### src/rtl/pipeline_pkg.sv
// Shared fetch-pipeline types: instruction/PC widths, PC increment,
// the queue payload carried from the memory response to IF/ID, and the
// prefetch-queue control state.
package pipeline_pkg;

  localparam int unsigned INSTR_W = 32;
  localparam int unsigned PC_INC  = 4;

  // One prefetched instruction together with the address it came from.
  typedef struct packed {
    logic [INSTR_W-1:0] pc;
    logic [INSTR_W-1:0] instr;
  } fetch_entry_t;

  // RUN: responses are enqueued. DRAIN: stale responses are still in flight.
  typedef enum logic {
    ST_RUN   = 1'b0,
    ST_DRAIN = 1'b1
  } pf_state_t;

endpackage

### src/rtl/fetch_fifo.sv
// Storage for the instruction prefetch queue.
// Ports:
//   clk, rst        clock, asynchronous active-low reset (clears storage)
//   flush           empties the queue; overrides push/pop in the same cycle
//   push, wdata     enqueue one entry
//   pop             dequeue the head entry
//   head            registered head entry (storage word at the read pointer)
//   count           current occupancy, 0..DEPTH
module fetch_fifo
  import pipeline_pkg::*;
#(
  parameter int unsigned DEPTH = 4
) (
  input  logic                   clk,
  input  logic                   rst,
  input  logic                   flush,
  input  logic                   push,
  input  fetch_entry_t           wdata,
  input  logic                   pop,
  output fetch_entry_t           head,
  output logic [$clog2(DEPTH):0] count
);

  localparam int unsigned PTR_W = $clog2(DEPTH);
  localparam int unsigned CNT_W = PTR_W + 1;

  fetch_entry_t     mem [DEPTH];
  logic [PTR_W-1:0] wr_ptr;
  logic [PTR_W-1:0] rd_ptr;
  logic             full;
  logic             wr_en;
  logic             rd_en;

  assign full  = (count == CNT_W'(DEPTH));
  // A push into a full queue is only accepted alongside a pop.
  assign wr_en = push && (!full || pop);
  assign rd_en = pop && (count != '0);
  assign head  = mem[rd_ptr];

  // Storage and pointers; DEPTH is a power of two so pointers wrap naturally.
  always_ff @(posedge clk or negedge rst) begin
    if (!rst) begin
      for (int unsigned i = 0; i < DEPTH; i++) begin
        mem[PTR_W'(i)] <= '0;
      end
      wr_ptr <= '0;
      rd_ptr <= '0;
      count  <= '0;
    end else if (flush) begin
      wr_ptr <= '0;
      rd_ptr <= '0;
      count  <= '0;
    end else begin
      if (wr_en) begin
        mem[wr_ptr] <= wdata;
        wr_ptr      <= wr_ptr + PTR_W'(1);
      end
      if (rd_en) begin
        rd_ptr <= rd_ptr + PTR_W'(1);
      end
      count <= count + CNT_W'(wr_en) - CNT_W'(rd_en);
    end
  end

endmodule

### src/rtl/instr_prefetch_queue.sv
// Instruction prefetch queue: issues sequential word fetches to instruction
// memory, buffers in-order responses, and presents them to the IF/ID register.
// A redirect flushes the queue, restarts fetch at redirect_pc and marks all
// in-flight responses for discard.
// Ports:
//   clk, rst                  clock, asynchronous active-low reset
//   mem_req, mem_addr         fetch request and word-aligned byte address
//   mem_gnt                   request accepted this cycle
//   mem_rvalid, mem_rdata     in-order read response
//   redirect, redirect_pc     taken branch and new fetch address
//   out_valid, out_ready      head handshake with IF/ID
//   out_instr, out_pc         head instruction and its address
module instr_prefetch_queue
  import pipeline_pkg::*;
#(
  parameter int unsigned DEPTH    = 4,
  parameter int unsigned MAX_OUT  = 2,
  parameter logic [31:0] RESET_PC = 32'd0
) (
  input  logic               clk,
  input  logic               rst,
  output logic               mem_req,
  output logic [INSTR_W-1:0] mem_addr,
  input  logic               mem_gnt,
  input  logic               mem_rvalid,
  input  logic [INSTR_W-1:0] mem_rdata,
  input  logic               redirect,
  input  logic [INSTR_W-1:0] redirect_pc,
  output logic               out_valid,
  input  logic               out_ready,
  output logic [INSTR_W-1:0] out_instr,
  output logic [INSTR_W-1:0] out_pc
);

  localparam int unsigned CNT_W = $clog2(DEPTH) + 1;
  localparam int unsigned OUT_W = 2;
  localparam int unsigned SUM_W = 8;

  pf_state_t          state;
  pf_state_t          state_n;
  logic [OUT_W-1:0]   outstanding;
  logic [OUT_W-1:0]   outstanding_n;
  logic [OUT_W-1:0]   discard;
  logic [OUT_W-1:0]   discard_n;
  logic [OUT_W-1:0]   out_after;
  logic [OUT_W-1:0]   live;
  logic [INSTR_W-1:0] fetch_pc;
  logic [INSTR_W-1:0] fetch_pc_n;
  logic [INSTR_W-1:0] resp_pc;
  logic [INSTR_W-1:0] resp_pc_n;
  logic               run_en;
  logic [CNT_W-1:0]   occ;
  fetch_entry_t       head;
  fetch_entry_t       wentry;
  logic               rv_eff;
  logic               room;
  logic               grant;
  logic               drop;
  logic               push;
  logic               pop;

  // A response with nothing outstanding is a protocol error and is ignored.
  assign rv_eff = mem_rvalid && (outstanding != '0);
  // Requests whose responses will actually be enqueued.
  assign live   = outstanding - discard;
  assign room   = (SUM_W'(occ) + SUM_W'(live)) < SUM_W'(DEPTH);

  // Combinational so a redirect cancels the request in its own cycle;
  // run_en holds requests off until the first edge after reset release.
  assign mem_req = run_en && !redirect && room &&
                   (SUM_W'(outstanding) < SUM_W'(MAX_OUT));
  assign grant   = mem_req && mem_gnt;

  assign drop      = (state == ST_DRAIN);
  assign push      = rv_eff && !drop && !redirect;
  assign out_valid = (occ != '0);
  assign pop       = out_valid && out_ready && !redirect;

  // Responses return in order, so resp_pc tracks the address of the next live one.
  assign wentry    = '{pc: resp_pc, instr: mem_rdata};
  assign mem_addr  = fetch_pc;
  assign out_pc    = head.pc;
  assign out_instr = head.instr;

  fetch_fifo #(
    .DEPTH (DEPTH)
  ) u_fifo (
    .clk   (clk),
    .rst   (rst),
    .flush (redirect),
    .push  (push),
    .wdata (wentry),
    .pop   (pop),
    .head  (head),
    .count (occ)
  );

  // Control and counter registers.
  always_ff @(posedge clk or negedge rst) begin
    if (!rst) begin
      state       <= ST_RUN;
      outstanding <= '0;
      discard     <= '0;
      fetch_pc    <= RESET_PC;
      resp_pc     <= RESET_PC;
      run_en      <= 1'b0;
    end else begin
      state       <= state_n;
      outstanding <= outstanding_n;
      discard     <= discard_n;
      fetch_pc    <= fetch_pc_n;
      resp_pc     <= resp_pc_n;
      run_en      <= 1'b1;
    end
  end

  // Next-state: fetch/response address tracking and discard bookkeeping.
  always_comb begin
    state_n       = state;
    discard_n     = discard;
    fetch_pc_n    = fetch_pc;
    resp_pc_n     = resp_pc;
    out_after     = outstanding - OUT_W'(rv_eff);
    outstanding_n = out_after + OUT_W'(grant);

    if (redirect) begin
      fetch_pc_n = redirect_pc;
      resp_pc_n  = redirect_pc;
    end else begin
      if (grant) fetch_pc_n = fetch_pc + INSTR_W'(PC_INC);
      if (push)  resp_pc_n  = resp_pc + INSTR_W'(PC_INC);
    end

    // On redirect every request still in flight is stale; this already
    // includes earlier pending discards and is bounded by MAX_OUT.
    case (state)
      ST_RUN: begin
        if (redirect) begin
          discard_n = out_after;
          if (out_after != '0) state_n = ST_DRAIN;
        end
      end
      ST_DRAIN: begin
        if (redirect) begin
          discard_n = out_after;
          if (out_after == '0) state_n = ST_RUN;
        end else if (rv_eff) begin
          discard_n = discard - OUT_W'(1);
          if (discard == OUT_W'(1)) state_n = ST_RUN;
        end
      end
      default: begin
        state_n   = ST_RUN;
        discard_n = '0;
      end
    endcase
  end

endmodule
### config.mk
export PLATFORM = ihp-sg13g2
export DESIGN_NAME = instr_prefetch_queue
export DESIGN_NICKNAME = d
export VERILOG_FILES = /design/src/rtl/pipeline_pkg.sv /design/src/rtl/fetch_fifo.sv /design/src/rtl/instr_prefetch_queue.sv
export SDC_FILE = /design/constraint.sdc
export NUM_CORES = 1
export LEC_CHECK = 0
export BUFFER_PORTS_ARGS = -buffer_cell sg13g2_buf_4
export CAP_MARGIN = 20
export CORE_UTILIZATION = 45
export CTS_BUF_LIST = sg13g2_buf_8
export CTS_CLUSTER_SIZE = 7
export DETAILED_ROUTE_END_ITERATION = 7
export MAX_ROUTING_LAYER = Metal4
export PLACE_DENSITY_LB_ADDON = 0.08
export SYNTH_ARGS = -nofsm -noshare
export SYNTH_HDL_FRONTEND = slang
export SYNTH_SLANG_ARGS = --single-unit
### constraint.sdc
create_clock -name clk -period 3.5 [get_ports clk]
set_clock_uncertainty 0.2 [all_clocks]
set_input_delay 0.35 -clock clk [delete_from_list [all_inputs] [get_ports clk]]
set_output_delay 0.35 -clock clk [all_outputs]
set_load 0.02 [all_outputs]
## After elaboration in Yosys (flattened, before gate mapping)

Cells that the tools add are included.

- Register bits after elaboration: 333
- Input bits: 70
- Word-level logic and storage cells: 93

- $add $sub $neg: 11
- Order comparisons: 5
- Equality and inequality tests: 4
- Multiplexer cells: 26
- Bitwise logic cells: 4
- Reduce and logical (&&, ||, !) cells: 26

Operators with widths:

| cell | number |
|---|---|
| $bwmux 256 | 1 |
| $mux 64 | 3 |
| $bmux 64 s2 | 1 |
| $demux 64 s2 | 1 |
| $mux 32 | 4 |
| $add 32x3->32 const B | 2 |
| $mux 2 | 7 |
| $logic_and 1x1->1 | 12 |
| $reduce_bool 2->1 | 6 |
| $ge 3x3->1 const B | 2 |
| $mux 1 | 6 |
| $not 2->3 | 2 |
| $add 2x1->2 const B | 2 |
| $add 3x2->4 | 1 |
| $lt 4x3->1 const B | 1 |
| $pmux 2 s2 | 1 |
| $reduce_and 2->1 | 2 |
| $add 3x1->3 | 1 |
| $eq 3x3->1 const B | 1 |
| $logic_not 1->1 | 3 |
| $lt 3x1->1 const B | 1 |
| $mux 3 | 1 |
| $ne 3x2->1 const B | 1 |
| $reduce_bool 3->1 | 1 |
| other kinds (12) | 13 |

## Logic depth before layout (Yosys ltp)

Gate-level depths: netlist (run 1).

- Depth after elaboration: 8
- Gate-level depth with buffers: 12
- Gate-level depth less buffers: 6

## Hierarchy

Synthesis (run 1) repeated with hierarchy kept, for this count alone.

- Cell total of the unflattened synthesis: 1109
- Area total of the unflattened synthesis: 28670.7 um^2

By module, submodules not included:

| module | times used | cells an instance | area an instance (um^2) |
|---|---|---|---|
| fetch_fifo | 1 | 676 | 21473.4 |
| instr_prefetch_queue | 1 | 433 | 7197.3 |

## Least setup slack after synthesis (run 1)

OpenSTA, ideal clock, no wires.

- Path type: flip-flop to output port
- Start: register u_fifo.rd_ptr[0]
- End: output port out_instr[10]
- Arrival time: 1.224 ns
- Data required time: 2.950 ns
- Setup slack: 1.726 ns
- Cell stages (with the launch flop): 5
- Path buffers: 3
- Cells stage by stage: dfrbpq_1 buf_1 buf_1 buf_1 mux4_1

- Longest elaborated chain between the ends: 4

Ends and longest elaborated chain:

| what | line | text |
|---|---|---|
| from (decl) | fetch_fifo.sv:29 | `logic [PTR_W-1:0] rd_ptr;` |
| from (signal assigned) | fetch_fifo.sv:59 | `rd_ptr <= rd_ptr + PTR_W'(1);` |
| $not 2->3 (implied by the code) | fetch_fifo.sv:38 | `assign head = mem[rd_ptr];` |
| $bmux 64 s2 | fetch_fifo.sv:38 |  |
| $mux 64 (implied by the code) (2 in a row) | fetch_fifo.sv:38 |  |
| to (decl) | instr_prefetch_queue.sv:31 | `output logic [INSTR_W-1:0] out_instr,` |

Every way passes these cells. The select of a mux whose other input is x is not followed.

## Final worst setup path (run 1)

- Start: register u_fifo.rd_ptr[0]
- End: output port out_pc[3]

- Longest elaborated chain between the ends: 4

Ends and longest elaborated chain:

| what | line | text |
|---|---|---|
| $not 2->3 (implied by the code) | fetch_fifo.sv:38 |  |
| $bmux 64 s2 | fetch_fifo.sv:38 |  |
| $mux 64 (implied by the code) (2 in a row) | fetch_fifo.sv:38 |  |
| to (decl) | instr_prefetch_queue.sv:32 | `output logic [INSTR_W-1:0] out_pc` |

Every way passes these cells. The select of a mux whose other input is x is not followed.

==> metrics, run 1 <==
most used cell, CP=buf_1; crit-path cells=buf_1 -> buf_1 -> mux4_1 -> buf_4; Peak VDD IR=3.71 mV; Top FF cell, synth=dfrbpq_1; FF-to-FF path depth=7; Distinct cells, synth=35; Setup TNS=0 ns; total CTS buffers=57; Crit path largest cell delay=0.43 ns; RSZ-0062 raised after global routing=no; Chip Height=287 um; DPL Wire Length=40500 um; Slew HR=0.795; GP Congestion=0.675; Leak=2140 nW; Final ANT Viol Nets=0; Worst Hold Class=input pin to flop; core area=62900 um2; drt via density=6.88; Mapped Area=28600 um2; Post-Route WL=53300 um; row count=66; Die Area=82600 um2; hold path start=redirect_pc[8]; Critical Path Source Type=flop; Syn Nets=1267; Syn-to-layout area delta=12.6%; fin crit period=2.41 ns; Tap Count=0; Power Total=10.4 mW; worst hold margin=0.0333 ns; hold depth=3; share of cells above drive strength 1=0.158; IO Count=168; First-pass DRT Iterations=4; CTS tree=done; pre-CTS WS=1.11 ns; FF-to-FF Start=outstanding[1]$_DFF_PN0_; run status=complete, no violations; clk slew on worst S/H paths=0.03 ns; final setup fails=0; max_cap viols=0; max-fanout violation count=0; CP required=2.95 ns; # nets final=1530; Yosys warning total=1; Antenna Cells=0; die extent in x=287 um; reg2reg setup slack=1.25 ns; Worst Path Max Fanout=8; Final Hold Viols=0; initial antenna violation count=0; CTS root buf=buf_8; largest net degree at the start of global routing=9; Yosys reg bits=331; Worst Path Class, Setup=flop to primary output; Clock Path Buffers=3; Critical R2R Capture=u_fifo.mem[104]$_DFFE_PN0P_; hold endpoint=resp_pc[8]$_DFFE_PN0P_; Slew Limit Fails=0; H-Tree Depth=3; worst skew pair latency=0.30 ns; CP arrival=1.86 ns; Design Area, Final=32300 um2; period utilization=0.689; CTS resizes=0; first-pass GRT wire length=81400 um; port buffer count=167; vias=10000; fmax=415 MHz; Slowest cell on crit path=buf_1; pwr dens=322 nW/um2; Routed wire per std cell=36.5 um; Avg Cell Area, Syn=23.9 um2; vias in the first global route=11200; placed cell area=30900 um2; Post-Syn Instances=1197; final worst slack=1.09 ns; Tightest Pin Transition=0.514 ns; Starting Density=0.456; CTS sink count=331; post-synthesis sequential area ratio=0.566; GR Overflow Total=0; crit path capture type=primary output; drc violations=0; GRT Overall Usage=0.116; initial drt markers=453
[cell families (layout without fill, tap and decap cells)]
kind of cell,after synthesis,in the layout,share of synthesized area
mux,317,317,0.245
simple gates,244,244,0.0770
xor+xnor,37,37,0.0187
flops,331,331,0.566
buf+inv,143,405,0.0505
compound gates,124,124,0.0421
other cells,1,1,0.000253
[state kept, by name (all words and copies together), names as in the netlist]
signal,count
outstanding,2
u_fifo.wr_ptr,2
u_fifo.count,3
run_en,1
drop,1
u_fifo.rd_ptr,2
u_fifo.mem,256
resp_pc,31
discard,2
mem_addr,31
[critical path, delay by kind of cell, from the launching register on]
family	cells	cell delay (ns)
muxes	1	0.38
buffers and inverters	3	0.84
DFF	1	0.35
[through the flow]
stage | instances | utilization
after detailed placement | 1398 | 0.491
final | 1459 | 0.513
after global placement | 1398 | 0.491
after floorplan | 1197 | -
after CTS | 1458 | 0.513
after global routing | 1459 | 0.513
[cell usage in the layout, fill, tap and decap left out, types with 11 or more instances in the layout]
master / count
xnor2_1: 23
nand3_1: 25
nor4_1: 13
nand2b_1: 11
mux2_1: 253
nand2_1: 66
a21oi_1: 28
buf_1: 147
inv_1: 29
mux4_1: 64
a22oi_1: 15
dfrbpq_1: 331
xor2_1: 14
buf_8: 57
o21ai_1: 68
buf_4: 167
nor3_1: 24
nor2_1: 39
nand4_1: 14
[Yosys cell counts (7+ instances only)]
master,instances,area share
and4_1,7,0.0035
o21ai_1,68,0.022
buf_2,24,0.0076
a21o_1,9,0.0040
nor3_1,24,0.0076
nand2b_1,11,0.0035
nor4_1,13,0.0049
xor2_1,14,0.0071
a22oi_1,15,0.0057
nor2_1,39,0.0099
nand2_1,66,0.017
buf_4,15,0.0076
and2_1,10,0.0032
nor2b_1,8,0.0025
buf_1,64,0.016
nand3_1,25,0.0079
inv_1,29,0.0055
nand4_1,14,0.0053
a21oi_1,28,0.0089
dfrbpq_1,331,0.57
mux4_1,64,0.085
mux2_1,253,0.16
xnor2_1,23,0.012
[how the worst max path moves through the flow]
| stage | start | endpoint | slack [ns] | cells past startpoint |
|---|---|---|---|---|
| floorplan | u_fifo.rd_ptr[0]$_DFFE_PN0P_ | out_instr[10] | 1.73 | 4 |
| global route | u_fifo.rd_ptr[0]$_DFFE_PN0P_ | out_pc[3] | 0.94 | 4 |
| finish | u_fifo.rd_ptr[0]$_DFFE_PN0P_ | out_pc[3] | 1.09 | 4 |
| global placement | mem_rvalid | u_fifo.mem[102]$_DFFE_PN0P_ | 1.19 | 8 |
| CTS | u_fifo.rd_ptr[0]$_DFFE_PN0P_ | out_pc[3] | 1.02 | 4 |
| detailed placement | mem_rvalid | u_fifo.mem[103]$_DFFE_PN0P_ | 1.11 | 8 |
[layer usage]
| metal | wire (um) | global-route usage | vias to the layer above |
|---|---|---|---|
| Metal3 | 25200 | 0.143 | 119 |
| Metal5 | 0 | - | - |
| Metal1 | - | - | 5148 |
| Metal2 | 27300 | 0.196 | 4772 |
| Metal4 | 862 | 0.00125 | 0 |
[layout make-up]
class                   instances  area [um2]
tie cells                       1        7.26
clock buffers                  57        1340
flip-flops and latches        331       16200
multi-input cells             722       11000
inverters                      29         158
repair buffers                318        3550
clock inverters                 1        10.9
fillers                      3330       30600
[power breakdown]
group          switching, mW  total, mW  internal [mW]
registers              0.285       6.32           6.03
clock network          0.965       2.17           1.20
logic                  0.785       1.91           1.12
total                   2.03       10.4           8.35
[timing repair]
item | 4_1_cts | 5_1_grt
endpoints found under the hold margin | 2 | 1
hold buffers | 2 | 1
setup buffers | 0 | 0
Power figures use the tool's default switching activity.
==> run 2: changes to the inputs <==
==> constraint.sdc (replaced) <==
create_clock -name clk -period 2.2 [get_ports clk]
set_clock_uncertainty 0.2 [all_clocks]
set_input_delay 0.22 -clock clk [delete_from_list [all_inputs] [get_ports clk]]
set_output_delay 0.22 -clock clk [all_outputs]
set_load 0.02 [all_outputs]
==> run 2 against run 1 <==
Effect of this change:
- via count grew 2.6%
- largest cell class unchanged
- highest routed layer unchanged
- setup slack lost 0.94 ns
- sequential share of layout area shrank 2.0 points
- power grew 60%
- global-route usage grew 0.21 points
- critical path type is now flop to flop
- non-clock buffer count grew 83
- critical endpoint is now resp_pc[31]$_DFFE_PN0P_
- routed wire length grew 1.5%
- combinational power grew 63%
- largest power group unchanged
- cell area grew 4.2%
==> metrics, run 2 (synthesized netlist as in run 1, its figures left out) <==
CP Launch Point=resp_pc[21]$_DFFE_PN0P_ (was u_fifo.rd_ptr[0]$_DFFE_PN0P_); final core utilization=0.534 (was 0.513); max-fanout violation count=0 (unchanged); Tightest Pin Transition=0.458 ns (was 0.514 ns); Critical Path Source Type=flop (unchanged); worst skew pair latency=0.29 ns (was 0.30 ns); Post-Route WL=54100 um (was 53300 um); # nets final=1613 (was 1530); Chip Height=287 um (unchanged); Largest register FFs=256 (unchanged); hold path start=u_fifo.mem[52]$_DFFE_PN0P_ (was redirect_pc[8]); initial drt markers=405 (was 453); first-pass GRT wire length=82800 um (was 81400 um); placed cell area=31100 um2 (was 30900 um2); drc violations=0 (unchanged); run status=complete, no violations (unchanged); Biggest register=u_fifo.mem (unchanged); IO Count=168 (unchanged); port buffer count=167 (unchanged); GRT Overall Usage=0.118 (was 0.116); die extent in x=287 um (unchanged); fmax=487 MHz; Filler Cells Inserted=3256 (was 3330); max_cap viols=0 (unchanged); clock share of power=0.207 (was 0.209); pwr dens=494 nW/um2 (was 322 nW/um2); CTS tree=done (unchanged); pre-CTS WS=0.385 ns (was 1.11 ns); GP Congestion=0.676 (was 0.675); drt via density=6.68 (was 6.88); GR Overflow Total=0 (unchanged); Starting Density=0.456 (unchanged); Power Total=16.6 mW (was 10.4 mW); wire length on Metal4=864 um (was 862 um); Worst Hold Class=flop to flop (was input pin to flop); DRT Metal2 WL=26800 um (was 27300 um); Clock Path Buffers=3 (unchanged); final worst slack=0.146 ns (was 1.09 ns); CP required=2.18 ns (was 2.95 ns); FF-to-FF path depth=7 (unchanged); vias=10300 (was 10000); Leak=2080 nW (was 2140 nW); Setup TNS=0 ns (unchanged); CTS root buf=buf_8 (unchanged); fin crit period=2.05 ns; clk slew on worst S/H paths=0.03 ns (about the same); core area=62900 um2 (unchanged); Sw Pwr=3.24 mW (was 2.03 mW); Tap Count=0 (unchanged); final setup fails=0 (unchanged); Worst Path Class, Setup=flop to flop (was flop to primary output); WL Metal3=26400 um (was 25200 um); Post-CTS Setup Inserts=0 (unchanged); largest net degree at the start of global routing=9 (unchanged); initial antenna violation count=0 (unchanged); Sw Share=0.195 (was 0.196); Peak VDD IR=9.86 mV (was 3.71 mV); row count=66 (unchanged); crit path capture type=flop (was primary output); cell-internal power=13.4 mW (was 8.35 mW); Design Area, Final=33600 um2 (was 32300 um2); Antenna Cells=0 (unchanged); H-Tree Depth=3 (unchanged); FF-to-FF Start=resp_pc[21]$_DFFE_PN0P_ (was outstanding[1]$_DFF_PN0_); share of cells above drive strength 1=0.169 (was 0.158); hold depth=2 (was 3); First-pass DRT Iterations=4 (unchanged); Flop pwr share=0.605 (was 0.608); total CTS buffers=57 (unchanged); Syn-to-layout area delta=17.3% (was 12.6%); Worst Path Max Fanout=6 (was 8); DPL Wire Length=40800 um (was 40500 um); Final Hold Viols=0 (unchanged); Logic pwr share=0.188 (was 0.183); CP arrival=2.03 ns (was 1.86 ns); period utilization=0.934; vias in the first global route=11600 (was 11200); highest-count cells in the layout ignoring fill and taps=331 x dfrbpq_1, 253 x mux2_1, 174 x buf_4 (was 331 x dfrbpq_1, 253 x mux2_1, 167 x buf_4); Die Area=82600 um2 (unchanged); Routed wire per std cell=35.1 um (was 36.5 um); most common cell after layout, fill and taps aside=dfrbpq_1 (unchanged); Final ANT Viol Nets=0 (unchanged); RSZ-0062 raised after global routing=no (unchanged); Slew HR=0.817 (was 0.795); Slew Limit Fails=0 (unchanged); CTS sink count=331 (unchanged)
## run 2: routing by layer
layer   global-route usage  vias to the layer above  part of all wire
Metal1                   -                     5333                 -
Metal2               0.191                     4858              0.50
Metal3               0.152                      105              0.49
Metal4            0.000987                        0             0.016
Metal5                   -                        -                 0
## run 2: path summary, 6_finish.rpt
kind	to	slack, ns
worst min register to register	u_fifo.mem[52]$_DFFE_PN0P_	0.08
min in group asynchronous	u_fifo.mem[54]$_DFFE_PN0P_	0.35
worst min-delay path	u_fifo.mem[52]$_DFFE_PN0P_	0.08
worst max register to register	resp_pc[31]$_DFFE_PN0P_	0.15
worst max-delay path	resp_pc[31]$_DFFE_PN0P_	0.15
max in group asynchronous	u_fifo.mem[31]$_DFFE_PN0P_	0.79
## run 2: power by group through the flow
stage                     Clock (mW)  Sequential, mW  Combinational [mW]
after global routing            3.71            10.1                3.36
final                           3.44            10.0                3.12
after floorplan                    0            9.96                1.87
after global placement             0            10.1                3.09
after CTS                       3.48            10.1                3.19
after detailed placement           0            10.1                3.08
## run 2: timing repair
item                                    CTS  global route
endpoints found under the hold margin   188             0
hold buffers                             69             0
gates resized for setup                   0             1
endpoints found under the setup margin    0             1
## run 2: layout make-up
| class | count | area, um2 | area share |
|---|---|---|---|
| flip-flops and latches | 331 | 16200 | 0.483 |
| multi-input cells | 722 | 11000 | 0.327 |
| repair buffers | 401 | 4880 | 0.145 |
| clock buffers | 57 | 1340 | 0.0400 |
| inverters | 29 | 158 | 0.00470 |
| clock inverters | 1 | 10.9 | 0.000324 |
| tie cells | 1 | 7.26 | 0.000216 |
## run 2: critical path, stage by stage (launching register included)
cell and delay (ns):
dfrbpq_1 0.26, nand3_1 0.23, or4_1 0.29, nor4_1 0.16, nand4_1 0.18, xor2_1 0.14
o21ai_1 0.09, dlygate4sd3_1 0.38
## run 2: metrics by stage
step	instances	hold slack, ns
final	1542	0.0842
after global routing	1542	0.0979
after CTS	1542	0.0861
after detailed placement	1415	0.0776
after global placement	1415	0.0722
after floorplan	1197	0.0623
==> run 3: changes to the inputs <==
==> constraint.sdc (replaced) <==
create_clock -name clk -period 2.7 [get_ports clk]
set_clock_uncertainty 0.2 [all_clocks]
set_input_delay 0.27 -clock clk [delete_from_list [all_inputs] [get_ports clk]]
set_output_delay 0.27 -clock clk [all_outputs]
set_load 0.02 [all_outputs]
==> run 3 against run 2 <==
Effect of this change:
- core utilization shrank 0.27 points
- largest cell class unchanged
- power shrank 19%
- critical path type unchanged
- fmax is essentially flat
- first-iteration DRC count grew 7.9%
- register-to-register slack gained 0.50 ns
==> metrics, run 3 (synthesized netlist as in run 1, its figures left out) <==
Worst Path Class, Setup=flop to flop (unchanged); Tightest Pin Transition=0.547 ns (was 0.458 ns); core area=62900 um2 (unchanged); GR peak layer=Metal2 (unchanged); most common cell after layout, fill and taps aside=dfrbpq_1 (unchanged); share of cells above drive strength 1=0.167 (was 0.169); Crit path largest cell delay=0.36 ns (was 0.38 ns); pre-CTS WS=0.618 ns (was 0.385 ns); highest-count cells in the layout ignoring fill and taps=331 x dfrbpq_1, 253 x mux2_1, 174 x buf_4 (unchanged); Setup TNS=0 ns (unchanged); Post-CTS Setup Inserts=0 (unchanged); max-fanout violation count=0 (unchanged); Metal2 GRT Util=0.196 (was 0.191); crit path capture type=flop (unchanged); Worst Path Max Fanout=8 (was 6); WL Metal3=26300 um (was 26400 um); Peak VDD IR=4.69 mV (was 9.86 mV); Slew HR=0.782 (was 0.817); drc violations=0 (unchanged); CTS sink count=331 (unchanged); H-Tree Depth=3 (unchanged); final setup fails=0 (unchanged); fmax=487 MHz (about the same); first-pass GRT wire length=83100 um (was 82800 um); final worst slack=0.648 ns (was 0.146 ns); Routed wire per std cell=35.4 um (was 35.1 um); GP Congestion=0.678 (was 0.676); Leak=2090 nW (was 2080 nW); vias in the first global route=11500 (was 11600); GR Overflow Total=0 (unchanged); run status=complete, no violations (unchanged); wire length on Metal4=798 um (was 864 um); initial antenna violation count=0 (unchanged); Critical Path Source Type=flop (unchanged); row count=66 (unchanged); CTS root buf=buf_8 (unchanged); IO Count=168 (unchanged); CP required=2.67 ns (was 2.18 ns); Starting Density=0.456 (unchanged); pwr dens=404 nW/um2 (was 494 nW/um2); die extent in x=287 um (unchanged); vias=10200 (was 10300); crit-path cells=o21ai_1 -> nor3_2 -> and2_1 -> nand2_2 -> or2_1 -> buf_4 -> buf_1 -> mux2_1 (was nand3_1 -> or4_1 -> nor4_1 -> nand4_1 -> xor2_1 -> o21ai_1 -> dlygate4sd3_1); Antenna Cells=0 (unchanged); DRT Metal2 WL=27100 um (was 26800 um); CP arrival=2.02 ns (was 2.03 ns); total CTS buffers=57 (unchanged); port buffer count=167 (unchanged); Tap Count=0 (unchanged); clk slew on worst S/H paths=0.03 ns (about the same); Worst Hold Class=input pin to flop (was flop to flop); Clock Path Buffers=3 (unchanged); fin crit period=2.05 ns (about the same); # nets final=1602 (was 1613); Syn-to-layout area delta=16.7% (was 17.3%); Slew Limit Fails=0 (unchanged); DPL Wire Length=40800 um (about the same); worst skew pair latency=0.29 ns (about the same); max_cap viols=0 (unchanged); GR Layer Usage Metal3=0.150 (was 0.152); RSZ-0062 raised after global routing=no (unchanged); drt via density=6.65 (was 6.68); initial drt markers=437 (was 405); Final ANT Viol Nets=0 (unchanged); period utilization=0.760 (was 0.934); First-pass DRT Iterations=4 (unchanged); Post-Route WL=54200 um (was 54100 um); largest net degree at the start of global routing=9 (unchanged); CTS resizes=0 (unchanged); Largest register FFs=256 (unchanged); Final Hold Viols=0 (unchanged); Chip Height=287 um (unchanged); Die Area=82600 um2 (unchanged); Filler Cells Inserted=3234 (was 3256); final core utilization=0.532 (was 0.534); Metal4 Usage GRT=0.000831 (was 0.000987); Slowest cell on crit path=o21ai_1 (was dlygate4sd3_1); Biggest register=u_fifo.mem (unchanged); GRT Overall Usage=0.118 (about the same); CTS tree=done (unchanged)
==> run 3: cell types whose count changed in the layout (fill, tap and decap cells not counted) <==
cell / previous run / this run
dlygate4sd3_1: 69 / 65
buf_1: 135 / 132
buf_8: 60 / 57
buf_2: 20 / 19
nor2_1: 38 / 39
nor2_2: 1 / 0
==> run 3: layout make-up <==
cell class                 count  area (um2)  share of cell area
clock inverter                 1        10.9            0.000326
clock buffer                  57        1340              0.0402
multi-input combinational    722       11000               0.328
timing repair buffer         390        4720               0.141
sequential                   331       16200               0.485
tie                            1        7.26            0.000217
inverter                      29         158             0.00472
==> run 3: final timing paths <==
check                           depth (start not counted)                     endpoint  slack [ns]                         from
worst max register to register                          8  u_fifo.mem[181]$_DFFE_PN0P_        0.65     outstanding[1]$_DFF_PN0_
worst max-delay path                                    8  u_fifo.mem[181]$_DFFE_PN0P_        0.65     outstanding[1]$_DFF_PN0_
max in group asynchronous                               4      mem_addr[1]$_DFFE_PN0P_        1.50                          rst
worst min register to register                          2  u_fifo.mem[110]$_DFFE_PN0P_        0.08  u_fifo.mem[110]$_DFFE_PN0P_
min in group asynchronous                               2      resp_pc[28]$_DFFE_PN0P_        0.11                          rst
worst min-delay path                                    3      resp_pc[15]$_DFFE_PN0P_        0.02              redirect_pc[15]
==> run 3: critical path, delay by kind of cell (launching register included) <==
kind	cells	cell delay, ns
AOI/OAI and AO/OA	1	0.36
buffers and inverters	2	0.43
DFF	1	0.23
muxes	1	0.22
and+or+nand+nor	4	0.48
==> run 3: power breakdown <==
group	switching, mW	total [mW]	internal (mW)
sequential	0.366	8.19	7.82
combinational	1.02	2.53	1.51
clock	1.23	2.79	1.56
==> run 3: metrics by stage <==
step	power (mW)	cells	hold slack [ns]	area, um2
final	13.5	1531	0.0207	33400
after global routing	14.0	1531	0.00415	33400
after CTS	13.6	1530	0.00144	33400
after detailed placement	10.8	1408	0.0790	31000
after global placement	10.8	1408	0.0720	31000
after floorplan	9.64	1197	0.0623	28600
==> run 3: what timing repair did <==
item | in CTS | in global routing
endpoints found under the hold margin | 178 | 1
endpoints found under the setup margin | 0 | 0
hold buffers | 64 | 1
==> run 3: layer usage <==
layer | share of wire | vias to the layer above
Metal5 | 0 | -
Metal4 | 0.015 | 0
Metal3 | 0.49 | 103
Metal2 | 0.50 | 4760
Metal1 | - | 5323
